### config.mk
export PLATFORM = asap7
export DESIGN_NAME = pending_encoder_flat
export DESIGN_NICKNAME = d
export VERILOG_FILES = /design/src/rtl/pending_encoder_pkg.sv /design/src/rtl/pending_encoder_if.sv /design/src/rtl/pending_encoder_priority.sv /design/src/rtl/pending_encoder.sv /design/src/flat_wrapper.sv
export SDC_FILE = /design/constraint.sdc
export NUM_CORES = 1
export LEC_CHECK = 0
export BUFFER_PORTS_ARGS = -buffer_cell BUFx2_ASAP7_75t_R
export CAP_MARGIN = 0
export CORE_MARGIN = 1
export CORE_UTILIZATION = 46
export CORNER = TC
export DETAILED_ROUTE_END_ITERATION = 16
export PLACE_DENSITY = 0.83
export SYNTH_ARGS = -nofsm -noshare
export SYNTH_HDL_FRONTEND = slang
export SYNTH_SLANG_ARGS = --single-unit
### constraint.sdc
# times in ps, capacitances in fF
create_clock -name clk -period 290 [get_ports clk]
set_clock_uncertainty 10 [all_clocks]
set_input_delay 58 -clock clk [delete_from_list [all_inputs] [get_ports clk]]
set_output_delay 58 -clock clk [all_outputs]
set_load 2 [all_outputs]
### src/rtl/pending_encoder_pkg.sv
// Shared types and helpers for the pending-request priority encoder.
package pending_encoder_pkg;

    localparam int MAX_N = 32;

    typedef enum logic [0:0] {
        IDLE    = 1'b0,
        PRESENT = 1'b1
    } enc_state_t;

    // Returns an all-zero vector when idx is outside 0..n-1.
    function automatic logic [MAX_N-1:0] onehot(input int idx, input int n);
        onehot = '0;
        if (idx >= 0 && idx < n)
            onehot = {{(MAX_N-1){1'b0}}, 1'b1} << idx;
    endfunction

endpackage

### src/rtl/pending_encoder_if.sv
// Valid/ready index stream from the encoder to an index consumer.
interface pending_encoder_if #(parameter int W = 2);
    logic         out_valid;
    logic         out_ready;
    logic [W-1:0] out_idx;

    modport master (output out_valid, output out_idx, input  out_ready);
    modport slave  (input  out_valid, input  out_idx, output out_ready);
endinterface

### src/rtl/pending_encoder_priority.sv
// Combinational N-to-W priority encoder; the lowest set index wins.
module priority_encoder #(
    parameter int N = 4,
    parameter int W = $clog2(N)
) (
    input  logic [N-1:0] vec,
    output logic [W-1:0] idx,
    output logic         any
);
    // Scanning downward lets the lowest set bit overwrite any higher one.
    always_comb begin
        idx = '0;
        any = 1'b0;
        for (int i = N - 1; i >= 0; i--) begin
            if (vec[i]) begin
                idx = W'(i);
                any = 1'b1;
            end
        end
    end
endmodule

### src/rtl/pending_encoder.sv
// Sticky pending register, overrun flags and a two-state presenter that
// hands out one request index per valid/ready transfer.
//
//   state   | meaning
//   IDLE    | nothing presented; loads prio(pending) when any bit is set
//   PRESENT | out_idx held until accepted, then reloads from the remainder
module pending_encoder
    import pending_encoder_pkg::*;
#(
    parameter int N = 4
) (
    input  logic                clk,
    input  logic                rst,
    input  logic [N-1:0]        req,
    input  logic                en,
    input  logic                clr_overrun,
    output logic [N-1:0]        pending,
    output logic [N-1:0]        overrun,
    pending_encoder_if.master   ob
);
    localparam int W = $clog2(N);
    localparam logic [0:0] ST_IDLE    = IDLE;
    localparam logic [0:0] ST_PRESENT = PRESENT;

    logic [0:0]   state;
    logic         out_valid_q;
    logic [W-1:0] out_idx_q;

    logic         xfer;
    logic [N-1:0] ack, rem, cap;
    logic [N-1:0] pending_nxt, overrun_nxt, ovr_set;
    logic [W-1:0] pend_idx, rem_idx;
    logic         pend_any, rem_any;

    assign xfer = out_valid_q & ob.out_ready;
    assign ack  = xfer ? N'(onehot(32'(out_idx_q), N)) : '0;
    assign rem  = pending & ~ack;
    assign cap  = req & {N{en}};

    // A fresh request on the bit being acknowledged keeps it pending without overrun.
    assign pending_nxt = rem | cap;
    assign ovr_set     = cap & pending & ~ack;
    assign overrun_nxt = (clr_overrun ? '0 : overrun) | ovr_set;

    priority_encoder #(.N(N), .W(W)) u_prio_pend (
        .vec (pending),
        .idx (pend_idx),
        .any (pend_any)
    );

    priority_encoder #(.N(N), .W(W)) u_prio_rem (
        .vec (rem),
        .idx (rem_idx),
        .any (rem_any)
    );

    always_ff @(posedge clk) begin
        if (rst) begin
            state       <= ST_IDLE;
            pending     <= '0;
            overrun     <= '0;
            out_valid_q <= 1'b0;
            out_idx_q   <= '0;
        end else begin
            pending <= pending_nxt;
            overrun <= overrun_nxt;
            if (state == ST_IDLE) begin
                if (pend_any) begin
                    out_idx_q   <= pend_idx;
                    out_valid_q <= 1'b1;
                    state       <= ST_PRESENT;
                end
            end else if (xfer) begin
                if (rem_any) begin
                    out_idx_q <= rem_idx;
                end else begin
                    out_valid_q <= 1'b0;
                    state       <= ST_IDLE;
                end
            end
        end
    end

    assign ob.out_valid = out_valid_q;
    assign ob.out_idx   = out_idx_q;
endmodule

### src/flat_wrapper.sv
// flat-port wrapper written by rule: the top's interface ports become plain ports
module pending_encoder_flat import pending_encoder_pkg::*;
#(
    parameter int N = 4
)
  (clk, rst, req, en, clr_overrun, pending, overrun, ob_out_valid, ob_out_idx, ob_out_ready);
  pending_encoder_if #(.W(2)) ob_i ();
  input  logic clk;
  input  logic rst;
  input  logic [N-1:0] req;
  input  logic en;
  input  logic clr_overrun;
  output logic [N-1:0] pending;
  output logic [N-1:0] overrun;
  output wire logic [$bits(ob_i.out_valid)-1:0] ob_out_valid;
  output wire logic [$bits(ob_i.out_idx)-1:0] ob_out_idx;
  input wire logic [$bits(ob_i.out_ready)-1:0] ob_out_ready;
  assign ob_out_valid = ob_i.out_valid;
  assign ob_out_idx = ob_i.out_idx;
  assign ob_i.out_ready = ob_out_ready;
  pending_encoder #(.N(N)) u_core (.clk(clk), .rst(rst), .req(req), .en(en), .clr_overrun(clr_overrun), .pending(pending), .overrun(overrun), .ob(ob_i));
endmodule
After elaboration in Yosys (flattened, before gate mapping):

Index checks and enable logic that the tools add are counted.

* register bits: 12
* input port bits: 9
* output and inout bits: 11
* logic and storage cells: 50

* equal/unequal tests: 3
* shifts and indexed selects: 1
* mux-type cells: 30
* bitwise operators: 8
* reductions and logical operators: 3

Operator list (number)
* 2-bit two-way mux: 12
* 4-bit bitwise AND: 4
* 1-bit two-way mux: 16
* 4-bit two-way mux: 2
* 4-bit bitwise OR: 2
* 2-bit inequality test, second input constant: 3
* 3-bit AND reduction: 2
* 4-bit inverter: 1
* 1-bit by 2-bit left shift with 4-bit output, first input constant: 1
* 2-bit nonzero test: 1
* 1-bit bitwise AND: 1

Depth between registers and ports, before layout:

Gate-level depths: netlist of run 1.

* depth in word-level cells: 11
* mapped depth: 7
* mapped depth without buffers: 6

Cells and area by module:

A second synthesis of run 1 with hierarchy kept.

* cells, all modules: 88
* area total of the unflattened synthesis: 10.133 um^2

By module, submodules not included
* pending_encoder: times used 1, cells an instance 76, area each 9.025 um^2, sequential area each 3.499 um^2
* priority_encoder: times used 2, cells an instance 6, area each 0.554 um^2, sequential area each 0.000 um^2

Worst setup path before layout of run 1:

OpenSTA, ideal clock, no wires.

* kind: flip-flop to flip-flop
* from: reg u_core.out_valid_q, in the netlist u_core.ob.out_valid
* to: reg u_core.out_idx_q[0], in the netlist u_core.ob.out_idx[0]
* library setup time: 18.0 ps
* arrival time: 201.5 ps
* data required time: 262.0 ps
* slack: 60.4 ps
* cell stages (with the launch flop): 7
* path buffers: 0
* clock period less this slack: 229.6 ps
* path through: DFFHQNx1 -> INVx2 -> AND3x1 -> OA211x2 -> NOR3x1 -> AOI21x1 -> OA21x2

* cells in the longest elaborated chain, start to end: 11
* elaborated cells between the ends (all ways): 18
* classes of those cells: 2 x eq/ne; 12 x mux; 3 x bitwise; 1 x reduce/logical

Ends and longest elaborated chain
* start, declared: line pending_encoder.sv:26 `logic out_valid_q;`
* start signal, assigned: line pending_encoder.sv:62 `out_valid_q <= 1'b0;`
* start signal, assigned: line pending_encoder.sv:70 `out_valid_q <= 1'b1;`
* start signal, assigned: line pending_encoder.sv:77 `out_valid_q <= 1'b0;`
* 1-bit bitwise AND (*): line pending_encoder.sv:35 `assign xfer = out_valid_q & ob.out_ready;`
* 4-bit two-way mux: line pending_encoder.sv:36 `assign ack = xfer ? N'(onehot(32'(out_idx_q), N)) : '0;`
* 4-bit inverter: line pending_encoder.sv:37 `assign rem = pending & ~ack;`
* 4-bit bitwise AND: line pending_encoder.sv:37
* 2-bit two-way mux (4 in a row): line pending_encoder_priority.sv:15 `if (vec[i]) begin`
* 2-bit two-way mux: line pending_encoder.sv:74 `if (rem_any) begin`
* 2-bit two-way mux: line pending_encoder.sv:73 `end else if (xfer) begin`
* 2-bit two-way mux: line pending_encoder.sv:67 `if (state == ST_IDLE) begin`
* end signal, assigned: line pending_encoder.sv:69 `out_idx_q <= pend_idx;`
* end signal, assigned: line pending_encoder.sv:75 `out_idx_q <= rem_idx;`
* end, declared: line pending_encoder.sv:27 `logic [W-1:0] out_idx_q;`

Every way passes the cells marked *; elsewhere a longest branch is shown, timed or not. The select of a mux whose other input is x is not followed.
A chain may end at the register's enable or synchronous reset.

Worst setup path after layout of run 1:

* from: reg u_core.out_idx_q[0], in the netlist u_core.ob.out_idx[0]
* to: out ob_out_idx[0]

RTL lines
* end, declared: line flat_wrapper.sv:16 `output wire logic [$bits(ob_i.out_idx)-1:0] ob_out_idx;`

No word-level cell between the ends.

==> impl.org, run 1 <==
** Synth
- For this run, the register share of the synthesized area comes to 0.3540.
- For this run, the number of Yosys warnings is 1.
- Number of distinct library cells after synthesis :: 22
- The mapped netlist covers 9.885 sq um.
- Synthesis produced 80 cells.
- Post-Syn Nets :: 89
- After synthesis the netlist holds a flip-flop and latch count of 12.
- Average instance area after synthesis :: 0.1236 sq um

** Placement
- Dpl cell area :: 12.01 sq um
- HPWL after DPL :: 146.2 um
- After detailed placement, the design holds a cell count of 129.
- GP Congestion :: 0.4932
- Buffers placed on the I/O ports in this run total 19.

** Global routing
- Entering global routing, the biggest net connects 12 pins.
- Combined global-route utilization of all metal layers :: 0.05475
- The first global-routing pass estimated 300 um of wire.
- GR Overflow Total :: 0
- The via count of the first global-routing pass came to 742.

** Die
- During I/O placement, the number of pins put on the boundary was 20.
- The floorplan has 16 rows.
- Standard cell core area :: 19.83 sq um
- The die is 6.635 um wide.
- In this run the vertical extent of the chip is 6.635 um.
- Starting density of the core :: 0.4985
- The die covers 44.02 sq um.

** Setup path
- The worst setup path is launched from a flip-flop.
- Critical Path Sink Type :: output pin
- In this run the worst path has a maximum fanout of 8.
- Critical Path AT :: 178 ps
- At the worst endpoint, the required time is 222 ps.
- Type of the worst setup path :: reg -> out

** CTS
- Number of buffers created by CTS :: 3
- Maximum number of buffers from clock root to sink :: 2
- The number of setup buffers added after CTS is 0.
- Post-CTS repair changed the size of 0 cells.
- Clock input transition at the sequential cells of the worst setup and hold paths :: 21 ps
- H-tree levels :: 1
- For this design, the CTS-stage hold fixing added 0 buffers.
- TritonCTS clock tree :: built
- Clock root buffer master :: BUFx2
- For the worst-skew pair, the clock arrives at the later sink with an insertion delay of 40 ps.
- The clock net in this run drives a total of 12 sinks.

** Finish
- With fillers left out, the area of the finished cells amounts to 12.23 sq um.
- Fill cells in the final layout number 128.
- Most common library cell in the layout ignoring fill and taps :: BUFx2
- Summing all flip-flop and latch instances after layout gives 3.499 sq um.
- 0 antenna diodes ended up in the layout.
- Of the cells placed in the final design, the portion with a size suffix greater than 1 is 0.4000.
- Excluding fillers, the count of instances in the completed layout stands at 132.
- For this run, the share of the core covered by cells in the final layout is 0.6169.
- In the final layout, the multi-input gates occupy 5.482 sq um.
- Most frequent cells in the layout :: BUFx2, DFFHQNx1, INVx1
- In the final design database the tool counted 111 nets.
- Area Overhead vs Synth :: 23.75%

** STA
- The final max-slew violation count came to 0.
- Adding up every negative setup slack in the final design gives 0 ps.
- Of the available clock period, the critical path in the final layout requires 0.8497.
- Final setup violating endpoints :: 0
- Setup repair after global routing missed its margin :: no
- The number of hold-slack violations in the final timing report was 0.
- The worst path needs 246.4 ps of the cycle, external delays included.
- Transition time at the pin with the least slew margin :: 78.58 ps
- Relative max-transition margin :: 0.7544
- Top achievable clock speed :: 4058 MHz

** Pwr
- Total design power :: 121.0 uW
- VDD sags by at most 3.211 mV.
- In this run the power density over the cells is 9888 nW/um^2.
- The analysis attributes to cell leakage a power of 9.609 nW.

** Routing
- Detailed routing inserted a total of 740 vias.
- DRT Wirelength :: 178 um
- The detailed router finished its first iteration with 5 violations.
- Vias per Instance :: 5.606
- Average detailed-routed wire length per instance :: 1.348 um
- Before antenna repair, the detailed router went through 2 iterations.
- The detail route stage leaves a number of antenna-violating nets equal to 0.
- Detailed-route DRC error count :: 0

** Hold path
- The path class of the tightest hold or removal check is in -> reg.

** Run status
- The run finished with clean final reports.

** Flow run
- Across the run, the number of max-cap violations was 0.
flip-flops by register name, indices dropped and copies added (netlist names):
signal	count
u_core.pending	4
u_core.ob.out_idx	2
u_core.state	1
u_core.ob.out_valid	1
u_core.overrun	4
synth_stat cells:
| cell | n | area (sq um) |
|---|---|---|
| AO32x1 | 1 | 0.1166 |
| NAND2x1 | 8 | 0.6998 |
| BUFx2 | 1 | 0.07290 |
| AO21x1 | 3 | 0.2624 |
| OAI21x1 | 6 | 0.6998 |
| OR3x2 | 1 | 0.1021 |
| OR2x2 | 1 | 0.08748 |
| INVx2 | 4 | 0.2333 |
| INVx1 | 9 | 0.3937 |
| OA22x2 | 4 | 0.5832 |
| AOI21x1 | 7 | 0.8165 |
| NOR3x1 | 1 | 0.1604 |
| AOI211x1 | 1 | 0.1750 |
| BUFx4f | 1 | 0.1166 |
| OA21x2 | 4 | 0.4082 |
| OR3x1 | 2 | 0.1750 |
| DFFHQNx1 | 12 | 3.499 |
| OA211x2 | 2 | 0.2333 |
| AND2x2 | 1 | 0.08748 |
| INVx4 | 1 | 0.08748 |
| AND3x1 | 5 | 0.4374 |
| NOR2x1 | 5 | 0.4374 |
metal layers:
layer  track usage  wire (um)  up-vias
M3          0.1160         90       30
M1               -          -      310
M7               0          0        -
M5         0.01908          6        0
M6               0          0        0
M4         0.03725         17       10
M2         0.09570         63      390
path summary, 6_finish.rpt:
kind / startpoint / end / slack (ps) / cells past startpoint
worst max register to register: u_core.ob.out_idx[0] / u_core.ob.out_idx[0] / 45 / 6
worst min register to register: u_core.ob.out_valid / u_core.ob.out_valid / 55 / 1
worst max-delay path: u_core.ob.out_idx[0] / ob_out_idx[0] / 44 / 2
worst min-delay path: req[0] / u_core.pending[0] / 30 / 3
metrics by stage:
step,setup slack [ps],hold WS [ps]
6_report,43.58,30.50
5_1_grt,37.93,29.82
4_1_cts,44.21,30.30
3_5_place_dp,42.82,55.68
3_3_place_gp,44.88,54.55
2_1_floorplan,60.44,51.81
worst max-delay path, cell delays in order (launching register included):
cell and delay (ps):
DFFHQNx1 86, INVx2 24, BUFx2 28
where the power goes:
group / internal [mW] / leakage [nW] / switching [mW] / total, mW
combinational: 0.0157 / 6.71 / 0.0192 / 0.0349
sequential: 0.0540 / 2.69 / 0.00622 / 0.0602
clock: 0.0107 / 0.205 / 0.0152 / 0.0259
total: 0.0803 / 9.61 / 0.0406 / 0.121
final cells by class:
cell class	instances	share of cell area
Sequential cell	12	0.2861
Clock buffer	3	0.01788
Timing Repair Buffer	19	0.1132
Inverter	14	0.05840
Multi-Input combinational cell	52	0.4482
Tap cell	32	0.07628
cells by family (layout without fill, tap and decap cells):
kind of cell,Yosys count,after routing,synth area share
AOI/OAI and AO/OA,28,28,0.3333
and+or+nand+nor,24,24,0.2212
buffers and inverters,16,36,0.09145
DFF,12,12,0.3540
Note: power is estimated with default switching activity, not from simulation.
==> run 2, diff against run 1 <==
clock period = 240 ps   (was 290 ps; I/O delays follow)
==> run 2 against run 1 <==
Critical path type is now reg -> reg. Sequential share of layout area fell by 0.73 points. Clock power rose by 20%. Sequential cell count did not move. Critical endpoint is now u_core.ob.out_idx[0]. Critical path depth rose by 4.
==> impl.org, run 2 (same netlist as run 1, synthesis figures left out) <==
** Run status
- The run finished with clean final reports.

** STA
- Sum of negative setup slack :: 0 ps
- For this run, the top clock speed supported by timing is 4306 MHz.
- Setup repair after global routing missed its margin :: no
- The clock period could shrink to 232.2 ps.
- The number of hold-slack violations in the final timing report is 0.
- Final setup violating endpoints :: 0
- Final critical-path share of the clock period :: 0.9676
- Transition time at the pin with the least slew margin :: 63.14 ps
- In this run the tightest slew margin relative to its limit is 0.8027.
- The final max-slew violation count was 0.

** Die
- Number of placement rows :: 16
- Width of the die :: 6.635 um
- Die area :: 44.02 sq um
- Pin placement for this block handled 20 I/O pins.
- The region available for standard cell placement spans 19.83 sq um.
- The die is 6.635 um tall.
- Starting density of the core :: 0.4985

** Setup path
- Startpoint type of the worst setup path :: flip-flop
- At the worst endpoint, the required time is 267 ps.
- Critical-path maximum fanout :: 5
- Critical Path AT :: 259 ps
- Critical Path Sink Type :: flip-flop
- Type of the worst setup path :: reg -> reg

** CTS
- Clock tree synthesis inserted a total of 3 buffers.
- Hold-fix buffer count after cts :: 0
- Clock latency reported for the late side of the worst-skew pair :: 40 ps
- Clock-pin slew was measured on the worst setup and hold paths at 21 ps.
- TritonCTS clock tree :: built
- The clock passes through at most 2 buffers.
- The number of gates resized after CTS was 0.
- Setup fix buffers added after clock tree synthesis :: 0
- In this run the number of H-tree levels came out at 1.
- Clock Sink Count :: 12
- Clock tree synthesis selected as its root buffer the cell BUFx2.

** Finish
- Share of cells above drive strength 1 :: 0.4175
- Core Util, Final :: 0.6331
- The filler cells instantiated in the layout total 122.
- Post-layout net count :: 114
- Most frequent cells in the layout :: BUFx2, DFFHQNx1, INVx1
- Most common library cell in the layout ignoring fill and taps :: BUFx2
- From synthesis to final layout, the design area changed by 26.99%.
- Summing all flip-flop and latch instances after layout gives 3.499 sq um.
- Antenna Cells :: 0
- Area taken by multi-input logic gates :: 5.482 sq um

** Flow run
- Across the run, the number of max-cap violations was 0.

** Global routing
- In the global route stage, M2 resource usage came out at 0.1036.
- Maximum number of pins on one net before global-route repair :: 12
- GR Overflow Total :: 0
- M3 GRT Util :: 0.1190
- Across every metal layer, demand over resource in global routing totals 0.05799.
- After global routing, the most crowded layer is M3.
- The first global-routing pass estimated 314 um of wire.
- For this run, global-route usage on M4 was measured as 0.03137.
- Number of global-route vias before repair :: 783

** Routing
- The detail route stage leaves a number of antenna-violating nets equal to 0.
- The routed layout has 766 vias.
- Dividing the detail-routed wire length by the instance count gives 1.326 um.
- For this run, design rule violations remaining after detail routing come to 0.
- After the first detailed-routing iteration, the DRC count stood at 9.
- The first TritonRoute pass finished after 2 iterations.
- Summed over all layers, the routed wires come to 179 um.
- Vias per Instance :: 5.674

** Hold path
- Worst hold-check path type :: in -> reg

** Placement
- During placement, the flow inserted port buffers numbering 19.
- GP Congestion :: 0.4862
- HPWL after DPL :: 153.2 um

** Pwr
- Total design power :: 149.3 uW
- Power density relative to cell area :: 11890 nW/um^2
- Summed over all cells, the static leakage comes to 10.16 nW.
- Across the VDD grid, the largest voltage drop is 3.661 mV.
run 2: worst paths after layout:
| kind | cells past startpoint | endpoint | slack [ps] | start |
|---|---|---|---|---|
| setup / recovery | 6 | u_core.ob.out_idx[0] | 8 | u_core.ob.out_valid |
| hold / removal | 3 | u_core.pending[1] | 21 | req[1] |
| setup reg to reg | 6 | u_core.ob.out_idx[0] | 8 | u_core.ob.out_valid |
| hold reg to reg | 1 | u_core.ob.out_valid | 54 | u_core.ob.out_valid |
run 2: report_power, final:
group	total (mW)	internal [mW]	switching [mW]
registers	0.0704	0.0652	0.00525
clock network	0.0311	0.0129	0.0182
logic	0.0477	0.0217	0.0260
run 2: final cells by class:
type / instances / area share
Multi-Input combinational cell: 52 / 0.4367
Sequential cell: 12 / 0.2787
Clock buffer: 3 / 0.01742
Timing Repair Buffer: 22 / 0.1359
Inverter: 14 / 0.05691
Tap cell: 32 / 0.07433
run 2: critical path: stages (launching register included):
cell      delay, ps
DFFHQNx1         71
INVx2            17
AND3x1           31
AO21x1           31
OAI21x1          12
AO32x1           33
OA21x2           24
run 2: metal layers:
metal	routed length (um)	up-vias
M4	16	14
M5	10	0
M7	0	-
M3	89	39
M1	-	316
M6	0	0
M2	63	397
run 2: per-stage QoR:
stage          instance area (sq um)  hold WS [ps]  std cells  worst slack (ps)
5_1_grt                        12.55         19.75        135             1.525
2_1_floorplan                  9.885         47.76         80             10.44
4_1_cts                        12.55         20.20        135             9.285
6_report                       12.55         20.95        135             7.776
3_5_place_dp                   12.33         54.63        132             6.040
3_3_place_gp                   12.33         53.54        132             8.005
==> run 3, diff against run 2 <==
PLACE_DENSITY = 0.82   (was 0.83)
SYNTH_HIERARCHICAL = 1   (was default)
SYNTH_MINIMUM_KEEP_SIZE = 0   (was default)
==> run 3 against run 2 <==
The run now ends with setup timing unresolved. Sequential power is essentially flat. Worst setup slack worse by 49 ps. Via count increased by 17%. Clock power grew 2%. Sequential share of layout area shrank 4.1 points. Critical endpoint is now u_core/state.
==> impl.org, run 3 <==
** Placement
- Placed cell count :: 156
- Input and output buffers added on the ports amount to 19.
- Once detailed placement completed, the half-perimeter wirelength came to 173 um.
- In this run the cell area measured after placement is 14.01 sq um.
- The congestion estimate from routability-driven global placement came to 0.4824.

** Synth
- The netlist uses 19 different library cells.
- After synthesis, the share of flip-flops with an asynchronous set or reset is 0.
- In this run, synthesis produced a sequential element count of 12.
- Dividing the synthesized area by the synthesized cell count gives 0.1151 sq um.
- Post-Syn Nets :: 97
- Most instantiated cells after synthesis :: INVx1, OA21x2, DFFHQNx1, NOR2x1, NAND2x1
- Yosys printed 35 warnings.
- Part of the Yosys area used for sequential elements :: 0.3453
- Dominant cell type by area after synthesis :: DFFHQNx1
- Basic-gate share of the synthesized area counting and, or, nand and nor cells :: 0.3683
- In the synthesized netlist the dominant register cell turns out to be DFFHQNx1.
- Summing every instance area after synthesis gives 10.13 sq um.
- Share of the synthesized area in compound gates (AO/OA/AOI/OAI) :: 0.1971
- Leading cell types by total area after synthesis :: DFFHQNx1, OA21x2, NOR2x1
- In the synthesized netlist, the number of instances is 88.
- Of the total synthesized cell area, the portion taken by XOR and XNOR cells is 0.
- Share of the synthesized area in the top cell type :: 0.3453
- Combinational family with the most area after synthesis :: simple AND/OR/NAND/NOR gates
- Of the total synthesized cell area, the portion taken by full adders, half adders and majority gates is 0.

** Run status
- Violated checks :: setup timing
- The flow ran to the end, but the final reports show violations.

** Setup path
- In this run the worst setup path begins at u_core/ob.out_valid.
- The critical path crosses 6 cells after its start point.
- Crit path to :: u_core/state
- The worst register-to-register path begins at u_core/ob.out_valid.
- The largest single stage delay on the critical path is 68 ps.
- By startpoint and endpoint, the worst setup path is classified as reg -> reg.
- Worst reg2reg setup slack :: -41 ps
- CP Data Required Time :: 269 ps
- Largest delay contributor family on the critical path :: simple AND/OR/NAND/NOR gates
- Traced cell by cell, the critical path runs through INVx4, AND4x2, NOR2x2, OR4x2, OR4x2, OA211x2.
- Slowest stage cell, crit path :: DFFHQNx1
- STA classifies the critical path endpoint as a flip-flop.
- Together, buffers and inverters on the worst path number 1.
- At the worst endpoint, the arrival time is 310 ps.
- Depth of the most critical reg-to-reg path :: 6
- End of the worst register-to-register path :: u_core/state
- Along the worst path, the maximum fanout reaches 4.
- Most frequent CP cell :: OR4x2
- The worst setup path is launched from a flip-flop.

** Pwr
- Peak VDD IR :: 4.060 mV
- For this design the static power due to leakage is 13.86 nW.
- The share of total power dissipated in the clock network is 0.190.
- Cell internal power was estimated by the tool at 115.2 uW.
- Dividing total power by cell area gives a power density of 11300 nW/um^2.
- Of the total power, the share spent switching nets is 0.3077.
- The share of total power dissipated in sequential elements is 0.423.
- The share of total power dissipated in combinational logic is 0.387.
- The analysis attributes to net switching a power of 51.19 uW.

** Finish
- The library cells used most frequently in the layout, excluding fill and tap cells, are BUFx2, BUFx3, INVx1, OA21x2, DFFHQNx1.
- Antenna Cells :: 0
- Share of cells above drive strength 1 :: 0.6000
- For this run, the share of the core covered by cells in the final layout is 0.6908.
- The area growth from synthesis to layout is 45.33%.
- Non-filler cells in the finished layout :: 164
- Final instance area :: 14.73 sq um
- Leaving out fill and tap cells, the most frequent cell in the layout is BUFx2.
- At the end of the flow, the number of nets in the layout was 141.

** STA
- Top achievable clock speed :: 3554 MHz
- Sum of negative setup slack :: -132.2 ps
- Post-layout worst setup margin :: -41.36 ps
- Relative max-transition margin :: 0.8553
- Fin crit period :: 281.4 ps
- Smallest hold slack :: 23.83 ps
- Setup repair after global routing could not meet its margin everywhere.
- At the pin with the least slew margin, the transition time is 46.32 ps.
- Of the available clock period, the critical path in the final layout requires 1.172.
- Setup violations remaining at the end of the flow were counted as 5.
- Pins Over Slew Limit :: 0
- Final hold violation count :: 0

** Routing
- Dividing the detail-routed wire length by the instance count gives 1.305 um.
- DR iter-0 viols :: 8
- In this run the remaining antenna-violating nets after routing total 0.
- The final route contains 898 vias.
- After detailed routing, the number of vias per cell comes to 5.476.
- The first detailed-routing pass ran for 2 iterations.
- Wires add up to 214 um.
- For this run, design rule violations remaining after detail routing come to 0.

** CTS
- The number of clock buffers added by TritonCTS is 3.
- H-tree levels :: 1
- Clock input transition at the sequential cells of the worst setup and hold paths :: 21 ps
- TritonCTS built the clock tree.
- Clock latency reported for the late side of the worst-skew pair :: 41 ps
- Clock root buffer master :: BUFx2
- Maximum number of buffers from clock root to sink :: 2
- Clock Sink Count :: 12

** Die
- The initialized floorplan defines 17 standard-cell rows.
- Number of top-level pins :: 20
- Starting density of the core :: 0.4754
- The core region is 21.32 sq um.
- The floorplan step defined a die boundary enclosing 44.80 sq um.
- Measured along the x axis, the die boundary spans 6.693 um.
- Measured along the y axis, the die boundary spans 6.693 um.

** Hold path
- Worst hold-check path type :: in -> reg
- The worst hold path begins at clr_overrun.

** Global routing
- Entering global routing, the biggest net connects 12 pins.
- The via count of the first global-routing pass came to 875.
- Combined global-route utilization of all metal layers :: 0.06421
- First-pass GRT wire length :: 349 um
- Summed over all layers, the global routing overflow is 0.

** Flow run
- Across the run, the number of max-cap violations was 0.
run 3: changes by cell type after synthesis, moves of 5 or more:
cell     previous run  this run
OA21x2              4        13
NOR2x1              5        12
OAI21x1             6         0
AND3x1              5         0
AOI21x1             7         2
run 3: worst min-delay path, stage by stage:
cell and delay [ps]:
BUFx2 18, OR3x1 17, NAND2x1 7
run 3: how the worst min path moves through the flow:
stage,cells after the start,to
floorplan,2,u_core/overrun[2]
global placement,2,u_core/overrun[2]
detailed placement,2,u_core/overrun[1]
CTS,3,u_core/overrun[1]
global route,3,u_core/overrun[1]
finish,3,u_core/overrun[1]
run 3: cell families after synthesis:
family / Yosys count
AOI/OAI and AO/OA: 19
buffers and inverters: 18
DFF: 12
and+or+nand+nor: 39
run 3: layout make-up:
type	instances	area (sq um)
Clock buffer	3	0.2187
Multi-Input combinational cell	58	5.847
Tap cell	34	0.9914
Sequential cell	12	3.499
Fill cell	116	6.590
Timing Repair Buffer	40	3.339
Inverter	17	0.8311
run 3: routing by layer:
metal  track usage  vias up  part of all wire  wire, um
M1               -      378                 -         -
M2          0.1171      456              0.36        76
M3          0.1336       49              0.50       108
M4         0.02721       15             0.075        16
M5         0.03682        0             0.056        12
M6               0        0                 0         0
M7               0        -                 0         0
run 3: power by group through the flow:
| stage | Combinational (mW) | Sequential, mW | Clock (mW) |
|---|---|---|---|
| floorplan | 0.0384 | 0.0729 | 0 |
| global placement | 0.0584 | 0.0730 | 0 |
| detailed placement | 0.0592 | 0.0731 | 0 |
| CTS | 0.0609 | 0.0709 | 0.0317 |
| global route | 0.0666 | 0.0707 | 0.0339 |
| finish | 0.0643 | 0.0704 | 0.0317 |
run 3: what timing repair did:
| item | CTS | global route |
|---|---|---|
| pin swaps | 3 | 2 |
| setup buffers | 2 | 3 |
| gates cloned | 0 | 0 |
| hold buffers | 0 | 0 |
| gates resized for setup | 0 | 1 |
| endpoints found under the setup margin | 4 | 7 |
run 3: stage by stage:
step	worst slack [ps]	power (mW)
after floorplan	-43.18	0.1112
after global placement	-48.13	0.1314
after detailed placement	-52.07	0.1323
after CTS	-41.74	0.1635
after global routing	-45.04	0.1711
final	-41.36	0.1664
